[config.mk]
export PLATFORM = ihp-sg13g2
export DESIGN_NAME = lfsr_step_ctrl
export DESIGN_NICKNAME = d
export VERILOG_FILES = /design/src/rtl/lfsr_step_ctrl.sv
export SDC_FILE = /design/constraint.sdc
export NUM_CORES = 1
export LEC_CHECK = 0
export ABC_AREA = 1
export BUFFER_PORTS_ARGS = -buffer_cell sg13g2_buf_2
export CELL_PAD_IN_SITES_DETAIL_PLACEMENT = 1
export CELL_PAD_IN_SITES_GLOBAL_PLACEMENT = 1
export CORE_UTILIZATION = 45
export DETAILED_ROUTE_END_ITERATION = 10
export PLACE_DENSITY_LB_ADDON = 0.1
export SYNTH_ARGS = -nofsm -noshare
export SYNTH_HDL_FRONTEND = slang
export SYNTH_SLANG_ARGS = --single-unit
[constraint.sdc]
create_clock -name clk -period 2 [get_ports clk]
set_input_delay 0.4 -clock clk [delete_from_list [all_inputs] [get_ports clk]]
set_output_delay 0.4 -clock clk [all_outputs]
set_load 0.02 [all_outputs]
[src/rtl/lfsr_step_ctrl.sv]
// lfsr_step_ctrl: button debounce, step/run/load sequencing and period measurement for an 8-bit LFSR
module lfsr_step_ctrl #(
  parameter int          DEBOUNCE_CYCLES = 16,
  parameter int          RATE_W          = 24,
  parameter logic [7:0]  SEED            = 8'h01
) (
  input  logic              clk,
  input  logic              rst,
  input  logic              btn_step,
  input  logic              btn_run,
  input  logic [RATE_W-1:0] rate_div,
  input  logic              load_req,
  input  logic [7:0]        load_val,
  input  logic [7:0]        lfsr_q,
  output logic              lfsr_step,
  output logic              lfsr_load,
  output logic [7:0]        lfsr_din,
  output logic              running,
  output logic [7:0]        period,
  output logic              period_valid,
  output logic              lockup
);
  localparam int CW = $clog2(DEBOUNCE_CYCLES + 1);
  typedef enum logic [2:0] {S_INIT, S_IDLE, S_RUN, S_LOAD, S_RECOVER} state_t;
  state_t            r_state;
  logic [1:0]        w_btn, r_s1, r_s2, r_db, r_db_d;
  logic [CW-1:0]     r_cnt [2];
  logic [RATE_W-1:0] r_rate;
  logic [7:0]        r_lval, r_start, r_step_cnt;
  logic              r_ovf, r_step_d;
  logic              w_step_p, w_run_p, w_lock;
  assign w_btn    = {btn_run, btn_step};
  assign w_step_p = r_db[0] & ~r_db_d[0];
  assign w_run_p  = r_db[1] & ~r_db_d[1];
  // zero state only counts once any load in flight has landed in the LFSR
  assign w_lock   = (lfsr_q == 8'h00) && !lfsr_load;
  // synchronize both buttons, then accept a new level after DEBOUNCE_CYCLES equal samples
  always_ff @(posedge clk) begin
    if (rst) begin
      r_s1   <= '0;
      r_s2   <= '0;
      r_db   <= '0;
      r_db_d <= '0;
      for (int i = 0; i < 2; i++) r_cnt[i] <= '0;
    end else begin
      r_s1   <= w_btn;
      r_s2   <= r_s1;
      r_db_d <= r_db;
      for (int i = 0; i < 2; i++)
        if (r_s2[i] == r_db[i]) r_cnt[i] <= '0;
        else if (r_cnt[i] == CW'(DEBOUNCE_CYCLES - 1)) begin
          r_db[i]  <= r_s2[i];
          r_cnt[i] <= '0;
        end else r_cnt[i] <= r_cnt[i] + 1'b1;
    end
  end
  // sequencing FSM with registered strobes, plus step counting and period capture
  always_ff @(posedge clk) begin
    if (rst) begin
      r_state      <= S_INIT;
      lfsr_step    <= 1'b0;
      lfsr_load    <= 1'b0;
      lfsr_din     <= SEED;
      running      <= 1'b0;
      lockup       <= 1'b0;
      period       <= 8'h00;
      period_valid <= 1'b0;
      r_rate       <= '0;
      r_lval       <= SEED;
      r_start      <= SEED;
      r_step_cnt   <= 8'h00;
      r_ovf        <= 1'b0;
      r_step_d     <= 1'b0;
    end else begin
      lfsr_step <= 1'b0;
      lfsr_load <= 1'b0;
      lockup    <= 1'b0;
      r_step_d  <= lfsr_step;
      if (lfsr_step) begin
        r_step_cnt <= (r_step_cnt == 8'hff) ? 8'hff : r_step_cnt + 8'h01;
        r_ovf      <= r_ovf | (r_step_cnt == 8'hff);
      end
      if (r_step_d && lfsr_q == r_start && !period_valid && !r_ovf) begin
        period       <= r_step_cnt;
        period_valid <= 1'b1;
      end
      case (r_state)
        S_INIT, S_LOAD, S_RECOVER: begin
          lfsr_load    <= 1'b1;
          lfsr_din     <= (r_state == S_LOAD) ? r_lval : SEED;
          r_start      <= (r_state == S_LOAD) ? r_lval : SEED;
          lockup       <= (r_state == S_RECOVER);
          r_step_cnt   <= 8'h00;
          r_ovf        <= 1'b0;
          period_valid <= 1'b0;
          running      <= 1'b0;
          r_state      <= S_IDLE;
        end
        S_IDLE: begin
          if (w_lock) r_state <= S_RECOVER;
          else if (load_req) begin
            r_state <= S_LOAD;
            r_lval  <= (load_val == 8'h00) ? SEED : load_val;
          end else if (w_run_p) begin
            r_state <= S_RUN;
            running <= 1'b1;
            r_rate  <= '0;
          end else if (w_step_p) lfsr_step <= 1'b1;
        end
        S_RUN: begin
          if (w_lock) begin
            r_state <= S_RECOVER;
            running <= 1'b0;
          end else if (load_req) begin
            r_state <= S_LOAD;
            running <= 1'b0;
            r_lval  <= (load_val == 8'h00) ? SEED : load_val;
          end else if (w_run_p) begin
            r_state <= S_IDLE;
            running <= 1'b0;
          end else if (r_rate == rate_div) begin
            lfsr_step <= 1'b1;
            r_rate    <= '0;
          end else r_rate <= r_rate + 1'b1;
        end
        default: r_state <= S_INIT;
      endcase
    end
  end
endmodule
; ---- After elaboration in Yosys (flattened, before gate mapping)
; Memories as Yosys holds them, arrays and structs flattened.
; Cells that the tools add are included.
[totals]
register_bits = 74
latchBits = 0
ramBits = 10
mem_bits_ro = 0
word_cells = 144
n_memories = 1
[mem_list]
columns = memory, words, width, rd, rd_ports_with_merged_regs, wr, line
row1 = r_cnt, 2, 5, 2, 0, 2, 27  ; logic [CW-1:0] r_cnt [2];
[op_classes]
add_sub_neg = 4
n_mul = 0
div_mod_pow = 0
order_cmp = 0
n_eq_ne = 19
shift = 0
n_mux = 65
n_bitwise = 15
n_reduce_logical = 22
[op_table]
columns = op, count
row1 = 24-bit 2-to-1 mux, 7
row2 = 24-bit case mux with 2 select lines, 1
row3 = 1-bit 2-to-1 mux, 39
row4 = 5-bit 2-to-1 mux, 6
row5 = "24-bit by 1-bit adder with 24-bit output, second input constant", 1
row6 = 24-bit == test, 1
row7 = 8-bit 2-to-1 mux, 3
row8 = 3-bit 2-to-1 mux, 6
row9 = 8-bit logical NOT, 2
row10 = "2-bit inequality test, second input constant", 6
row11 = "5-bit by 1-bit adder with 5-bit output, second input constant", 2
row12 = "5-bit by 4-bit == test with 1-bit output, second input constant", 2
row13 = 3-bit case mux with 3 select lines, 1
row14 = "8-bit by 1-bit adder with 8-bit output, second input constant", 1
row15 = 8-bit == test, 1
row16 = "8-bit == test, second input constant", 1
row17 = "4-bit inequality test, second input constant", 2
row18 = 1-bit OR, 7
row19 = 7-bit AND reduction, 1
row20 = "3-bit by 2-bit == test with 1-bit output, second input constant", 2
row21 = 1-bit inverter, 6
row22 = 2-bit AND reduction, 3
row23 = 5-bit AND reduction, 1
row24 = 1-bit logical AND, 4
row25 = 14 further kinds, 19

; ---- Logic depth before layout (Yosys ltp)
; Gate-level depths: netlist (run 1).
[depth]
depth_word = 7
mapped_depth = 14

; ---- Worst setup path before layout (run 1)
; Ideal clock, no wire load.
[synth_path]
path_type = input to register
from = in lfsr_q[5]
to = reg r_rate[16]
arrival_ns = 1.242
required_time_ns = 1.871
path_slack_ns = 0.629
stages = 13
n_path_buf = 2
path_cell_list = nor2_1 -> nand2_1 -> nor2b_1 -> nand2_1 -> nand3_1 -> buf_2 -> nand2_2 -> nand2_1 -> inv_2 -> nand2_1 -> nand2_2 -> buf_2 -> nor3_1
[synth_via]
elab_chain_cells = 4
elab_cells_between_ends = 5
[synth_lines]
columns = item, line
row1 = "start, declared", 14  ; input logic [7:0] lfsr_q,
row2 = 8-bit logical NOT *, 36  ; assign w_lock = (lfsr_q == 8'h00) && !lfsr_load;
row3 = 1-bit logical AND *, 36
row4 = 2-bit inequality test (no source line), -
row5 = 7-bit AND reduction (no source line) *, -
row6 = "end signal, assigned", 124  ; end else r_rate <= r_rate + 1'b1;
row7 = "end, declared", 28  ; logic [RATE_W-1:0] r_rate;
; Mark *: on every way between the ends. The rest lies on a longest branch, timed or not.
; A chain may end at the register's enable or synchronous reset.

; ---- Worst setup path in the final report (run 1)
[layout_path]
from = reg r_state[0]
to = reg r_lval[0]
[layout_via]
elab_chain_cells = 3
elab_cells_between_ends = 4
[layout_lines]
columns = item, line
row1 = "start, declared", 25  ; state_t r_state;
row2 = "start signal, assigned", 60  ; r_state <= S_INIT;
row3 = "start signal, assigned", 97  ; r_state <= S_IDLE;
row4 = "start signal, assigned", 100  ; if (w_lock) r_state <= S_RECOVER;
row5 = 3-bit by 2-bit == test with 1-bit output / 3-bit by 1-bit == test with 1-bit output (equally long branches), 87  ; case (r_state)
row6 = 2-bit OR reduction (no source line) *, -
row7 = 3-bit AND reduction (no source line) *, -
row8 = "end signal, assigned", 103  ; r_lval <= (load_val == 8'h00) ? SEED : load_val;
row9 = "end signal, assigned", 117  ; r_lval <= (load_val == 8'h00) ? SEED : load_val;
row10 = "end, declared", 29  ; logic [7:0] r_lval, r_start, r_step_cnt;
; Marks and branches as above.

==> results of run 1 <==
[path summary, 6_finish.rpt]
kind	start	to	slack (ps)	depth (start not counted)
setup / recovery	r_state[0]$_SDFFE_PP0P_	r_lval[0]$_SDFFE_PP1P_	430	9
hold reg to reg	r_s1[1]$_SDFF_PP0_	r_s2[1]$_SDFF_PP0_	260	1
hold / removal	btn_step	r_s1[0]$_SDFF_PP0_	210	2
setup reg to reg	r_state[0]$_SDFFE_PP0P_	r_lval[0]$_SDFFE_PP1P_	430	9
[per-stage QoR]
step / util, % / setup slack (ps) / power (mW) / hold WS [ps]
global route: 55.6 / 302 / 3.92 / 177
global placement: 52.9 / 306 / 2.70 / 249
detailed placement: 52.9 / 224 / 2.72 / 253
CTS: 55.6 / 429 / 3.81 / 200
finish: 55.6 / 428 / 3.78 / 213
floorplan: - / 629 / 2.61 / 245
[layout make-up]
class | count | area, um^2 | area share (%)
flip-flops and latches | 84 | 4120 | 44.3
multi-input cells | 326 | 3050 | 32.8
repair buffers | 78 | 684 | 7.36
tie cells | 84 | 610 | 6.56
clock buffers | 17 | 392 | 4.22
inverters | 69 | 383 | 4.12
clock inverters | 12 | 65.3 | 0.703
[critical path: stages (launching register included)]
cell	delay, ps
dfrbpq_1	240
inv_4	40
nor3_1	280
inv_1	130
nor2_1	160
nand2_1	150
nand2_2	110
buf_1	180
o21ai_1	110
nand3_1	50
[cell families after synthesis]
logic type | Yosys count
xor gates and xnor gates | 31
buffers and inverters | 81
DFF | 84
and+or+nand+nor | 223
AOI/OAI and AO/OA | 72
other | 1
[power by group]
part / switching [mW] / internal [mW]
Clock: 0.463 / 0.621
Combinational: 0.212 / 0.107
Sequential: 0.0276 / 2.35
[sequential cells by signal, indices dropped and copies added, names as in the netlist]
signal,flops
r_rate,24
r_s2,2
r_step_cnt,8
r_state,3
lfsr_step,1
lockup,1
r_db,2
r_ovf,1
period_valid,1
lfsr_load,1
r_step_d,1
r_cnt,10
running,1
r_start,8
r_lval,8
period,8
r_db_d,2
r_s1,2
[cells in the final DEF (no fill, tap or decap), types with 2 or more instances in the layout]
cell      netlist  layout
xor2_1          7       7
nand3b_1        3       3
nand2b_1       10      10
nor3_2          4       4
buf_2           3      65
a21oi_1        38      38
nor4_1          3       3
xnor2_1        24      24
buf_1           7      13
dfrbpq_1       84      84
nor2_2          2       2
nor2_1         66      66
inv_1          67      79
a22oi_1         6       6
tiehi           1      84
nand4_1         8       8
buf_8           1      16
and3_1          3       3
nand3_1        24      24
nand2_1        36      36
and2_1          3       3
nor3_1         41      41
nand2_2         4       4
o21ai_1        27      27
nor2b_1        14      14
[metal layers]
metal	wire length [um]	part of all wire [%]	track usage, %
Metal2	8650	59	20.9
Metal3	5840	40	10.6
Metal4	78	0.54	0.0169
Metal5	0	0	0
==> impl_metrics.env, run 1 <==
export IMPL_status="complete, but fails checks"
export IMPL_violations="max-fanout violations"
export IMPL_ys_ff_latch=84
export IMPL_dieArea_mm2=0.0274
export IMPL_tightest_slew_ps=340
export IMPL_syn_cell_area_mm2=0.00767
export IMPL_gp_congestion=0.528
export IMPL_grt_pass1_vias=3761
export IMPL_drv_slew=0
export IMPL_first_iter_violations=131
export IMPL_synth_compound_area_share_pct=8.73
export IMPL_yosysWarnings=1
export IMPL_hold_class="input pin to flop"
export IMPL_io_buffers=65
export IMPL_clock_sinks=84
export IMPL_io_pins=66
export IMPL_die_x_um=166
export IMPL_final_nets=705
export IMPL_cp_max_fo=8
export IMPL_finalNonFillerCells=670
export IMPL_gr_total_overflow=0
export IMPL_rsz0062_at_grt="false"
export IMPL_drive_gt1_share_pct=14.2
export IMPL_cts_path_max_buffers=2
export IMPL_power_density_mw_per_mm2=406
export IMPL_antenna_found_initial=0
export IMPL_cts_htree_levels=4
export IMPL_setup_viol_count_final=0
export IMPL_syn2layout_area_growth_pct=21.2
export IMPL_maxCapViolations=0
export IMPL_timing_fmax_mhz=636
export IMPL_cts_clk_slew_worst_paths_ps=40
export IMPL_ys_flop_type="dfrbpq_1"
export IMPL_post_drt_wl_per_cell_um=21.7
export IMPL_grt_max_degree=17
export IMPL_die_h_um=166
export IMPL_synth_area_per_cell_um2=15.6
export IMPL_dr_total_vias=3501
export IMPL_yosysSeqAreaShare_pct=53.7
export IMPL_initial_utilization_pct=45.9
export IMPL_post_route_period_util_pct=78.6
export IMPL_drtAntennaViolNets=0
export IMPL_nWellTaps=0
export IMPL_synth_simple_area_share_pct=25.1
export IMPL_synth_comb_area_leader="simple AND/OR/NAND/NOR gates"
export IMPL_synth_commonest_cells="dfrbpq_1 (84), inv_1 (67), nor2_1 (66)"
export IMPL_yosys_area_top_type="dfrbpq_1"
export IMPL_synth_mux_area_fraction_pct=0
export IMPL_slew_headroom_pct=86.5
export IMPL_placement_rows=34
export IMPL_postCtsSetupBuffers=0
export IMPL_fin_setup_tns_ps=0
export IMPL_numCtsBuffers=17
export IMPL_cts_tree="done"
export IMPL_grtUsageTotal_pct=7.59
export IMPL_period_needed_ps=1570
export IMPL_wirelength_um=14600
export IMPL_cts_hold_buf=0
export IMPL_coreArea_mm2=0.0167
export IMPL_drc_errors=0
export IMPL_cp_end_kind="flop"
export IMPL_ir_drop_mv=3.48
export IMPL_num_antenna_cells=0
export IMPL_hold_violations=0
export IMPL_synth_area_leaders="dfrbpq_1 (54%), nor2_1 (6.2%), nor3_1 (4.8%)"
export IMPL_dpl_cell_count=641
export IMPL_cts_resized=0
export IMPL_drt_pass1_iterations=4
export IMPL_vias_per_cell=5.23
export IMPL_critPathArrivalTime_ps=1780
export IMPL_cp_required_ps=2210
export IMPL_syn_inst=492
export IMPL_grt_pass1_wl_um=23600
export IMPL_p_leak_nw=435
export IMPL_synth_most_common_cell="dfrbpq_1"
export IMPL_path_class="flop to flop"
export IMPL_hpwlAfterDp_um=11900
export IMPL_start_kind="flop"
export IMPL_fin_area_mm2=0.00930
export IMPL_placed_area_mm2=0.00884
export IMPL_cts_root_buf="buf_4"
export IMPL_worstSkewPairLatency_ps=340
export IMPL_yosys_cell_types_count=31
export IMPL_drv_fanout=1
export IMPL_synthXorXnorAreaFrac_pct=5.87
export IMPL_n_fill_cell=1178
export IMPL_finalClockSkew_ps=4.41
export IMPL_synth_top_area_share_pct=53.7
(Power assumes the default switching activity.)
==> run 2: changes to the inputs <==
--- a/config.mk
+++ b/config.mk
@@ -9,7 +9,7 @@
 export BUFFER_PORTS_ARGS = -buffer_cell sg13g2_buf_2
 export CELL_PAD_IN_SITES_DETAIL_PLACEMENT = 1
 export CELL_PAD_IN_SITES_GLOBAL_PLACEMENT = 1
-export CORE_UTILIZATION = 45
+export CORE_UTILIZATION = 41
 export DETAILED_ROUTE_END_ITERATION = 10
 export PLACE_DENSITY_LB_ADDON = 0.1
 export SYNTH_ARGS = -nofsm -noshare
==> constraint.sdc (replaced) <==
create_clock -name clk -period 1.3 [get_ports clk]
set_input_delay 0.26 -clock clk [delete_from_list [all_inputs] [get_ports clk]]
set_output_delay 0.26 -clock clk [all_outputs]
set_load 0.02 [all_outputs]
==> run 2 against run 1 <==
The flow finishes with violations (max-fanout violations, negative setup slack). Via count grew 6.7%. Power is 58% higher. Sequential power up 54%. Fmax up 18%. First-iteration DRC count fell by 1.5%. Final cell count rose by 12%. Critical path type unchanged. Critical endpoint is now r_rate[23]$_SDFFE_PP0P_. Largest cell class unchanged.
==> impl_metrics.env, run 2 (synthesis gave the netlist of run 1 again) <==
export IMPL_status="complete, but fails checks"
export IMPL_violations="max-fanout violations, negative setup slack"
export IMPL_grt_pass1_vias=3987
export IMPL_worstSkewPairLatency_ps=340
export IMPL_gr_total_overflow=0
export IMPL_placed_area_mm2=0.00938
export IMPL_cp_max_fo=3
export IMPL_antenna_found_initial=0
export IMPL_num_antenna_cells=0
export IMPL_setup_viol_count_final=4
export IMPL_regMostFlops="r_rate"
export IMPL_post_drt_wl_per_cell_um=20.6
export IMPL_largest_reg_flops=24
export IMPL_first_iter_violations=129
export IMPL_tightest_slew_ps=195
export IMPL_postLayoutCoreUtil_pct=56.5
export IMPL_maxCapViolations=0
export IMPL_final_setup_worst_slack_ps=-35.1
export IMPL_most_common_layout_cells="tiehi (84), inv_1 (77), buf_1 (76), buf_2 (75), dfrbpq_1 (72)"
export IMPL_timing_fmax_mhz=749
export IMPL_p_leak_nw=456
export IMPL_die_h_um=172
export IMPL_path_cells="nand3_1 > nor2b_2 > nand3_1 > buf_4 > nor2_2 > inv_1 > nor2_2 > nand3_1 > nor2b_1 > nand3b_1 > a21oi_1"
export IMPL_worst_hold_startpoint="btn_step"
export IMPL_cp_required_ps=1520
export IMPL_grtUsageTotal_pct=7.24
export IMPL_numCtsBuffers=17
export IMPL_seqCellArea_mm2=0.00414
export IMPL_period_needed_ps=1340
export IMPL_coreArea_mm2=0.0180
export IMPL_slew_headroom_pct=92.2
export IMPL_hpwlAfterDp_um=12400
export IMPL_hold_slack_ps=72.5
export IMPL_worstSetupStartpoint="r_rate[2]$_SDFFE_PP0P_"
export IMPL_initial_utilization_pct=42.5
export IMPL_wirelength_um=15500
export IMPL_critPathArrivalTime_ps=1550
export IMPL_io_buffers=65
export IMPL_io_pins=66
export IMPL_mostFrequentLayoutCell="tiehi"
export IMPL_cp_end_kind="flop"
export IMPL_dr_total_vias=3736
export IMPL_rsz0062_at_grt="true"
export IMPL_pre_cts_ws_ps=-161
export IMPL_syn2layout_area_growth_pct=32.9
export IMPL_n_fill_cell=1293
export IMPL_cts_clk_slew_worst_paths_ps=30
export IMPL_placement_rows=35
export IMPL_drv_slew=0
export IMPL_vias_per_cell=4.98
export IMPL_multiInputGateArea_mm2=0.00324
export IMPL_crit_top_cell="nand3_1"
export IMPL_hold_class="input pin to flop"
export IMPL_max_stage_delay_ps=200
export IMPL_cts_path_max_buffers=2
export IMPL_dieArea_mm2=0.0295
export IMPL_clock_sinks=84
export IMPL_hold_violations=0
export IMPL_power_density_mw_per_mm2=585
export IMPL_cts_tree="done"
export IMPL_ir_drop_mv=6.13
export IMPL_grt_max_degree=17
export IMPL_finalClockSkew_ps=5.86
export IMPL_rr_startpoint="r_rate[2]$_SDFFE_PP0P_"
export IMPL_fin_area_mm2=0.0102
export IMPL_drive_gt1_share_pct=21.5
export IMPL_drc_errors=0
export IMPL_start_kind="flop"
export IMPL_critPathSlowestCell="dfrbpq_2"
export IMPL_drt_pass1_iterations=6
export IMPL_cts_htree_levels=4
export IMPL_drv_fanout=1
export IMPL_post_route_period_util_pct=103
export IMPL_die_x_um=172
export IMPL_final_nets=785
export IMPL_path_class="flop to flop"
export IMPL_power_mw=5.96
export IMPL_cts_root_buf="buf_4"
export IMPL_dpl_cell_count=706
export IMPL_drtAntennaViolNets=0
export IMPL_gp_congestion=0.481
export IMPL_top_regs="r_rate x24, r_cnt x10"
export IMPL_finalNonFillerCells=750
export IMPL_fin_setup_tns_ps=-65.5
export IMPL_nWellTaps=0
export IMPL_grt_pass1_wl_um=24400
-- run 2: final timing paths --
| path | to | slack, ps | cells after the start |
|---|---|---|---|
| hold / removal | r_s1[0]$_SDFF_PP0_ | 70 | 2 |
| setup reg to reg | r_rate[23]$_SDFFE_PP0P_ | -40 | 11 |
| setup / recovery | r_rate[23]$_SDFFE_PP0P_ | -40 | 11 |
| hold reg to reg | r_s2[0]$_SDFF_PP0_ | 260 | 1 |
-- run 2: where the power goes --
part           total, mW  switching [mW]  internal [mW]
clock               1.66           0.706          0.956
combinational      0.636           0.374          0.262
sequential          3.66          0.0459           3.61
-- run 2: what timing repair did --
item / in CTS / in global routing
hold buffers: 0 / 0
setup endpoints to repair: 19 / 24
pin swaps: 2 / 20
resized for setup: 5 / 51
setup buffers: 2 / 13
gates cloned: 0 / 0
-- run 2: layout make-up --
| type | instances | share of cell area, % |
|---|---|---|
| clock inverters | 12 | 0.641 |
| tie cells | 84 | 5.98 |
| repair buffers | 158 | 13.4 |
| multi-input cells | 326 | 31.8 |
| inverters | 69 | 3.79 |
| flip-flops and latches | 84 | 40.6 |
| clock buffers | 17 | 3.85 |
-- run 2: worst max-delay path, delay by kind of cell (launching register included) --
kind	cells	cell delay, ps
flip-flops	1	200
AO/OA/AOI/OAI	1	70
AND/OR/NAND/NOR	8	790
buffers and inverters	2	160
-- run 2: metal layers --
layer   wire length (um)  track usage [%]
Metal2              9350             19.3
Metal3              6020             10.6
Metal4               113                0
Metal5                 0                0
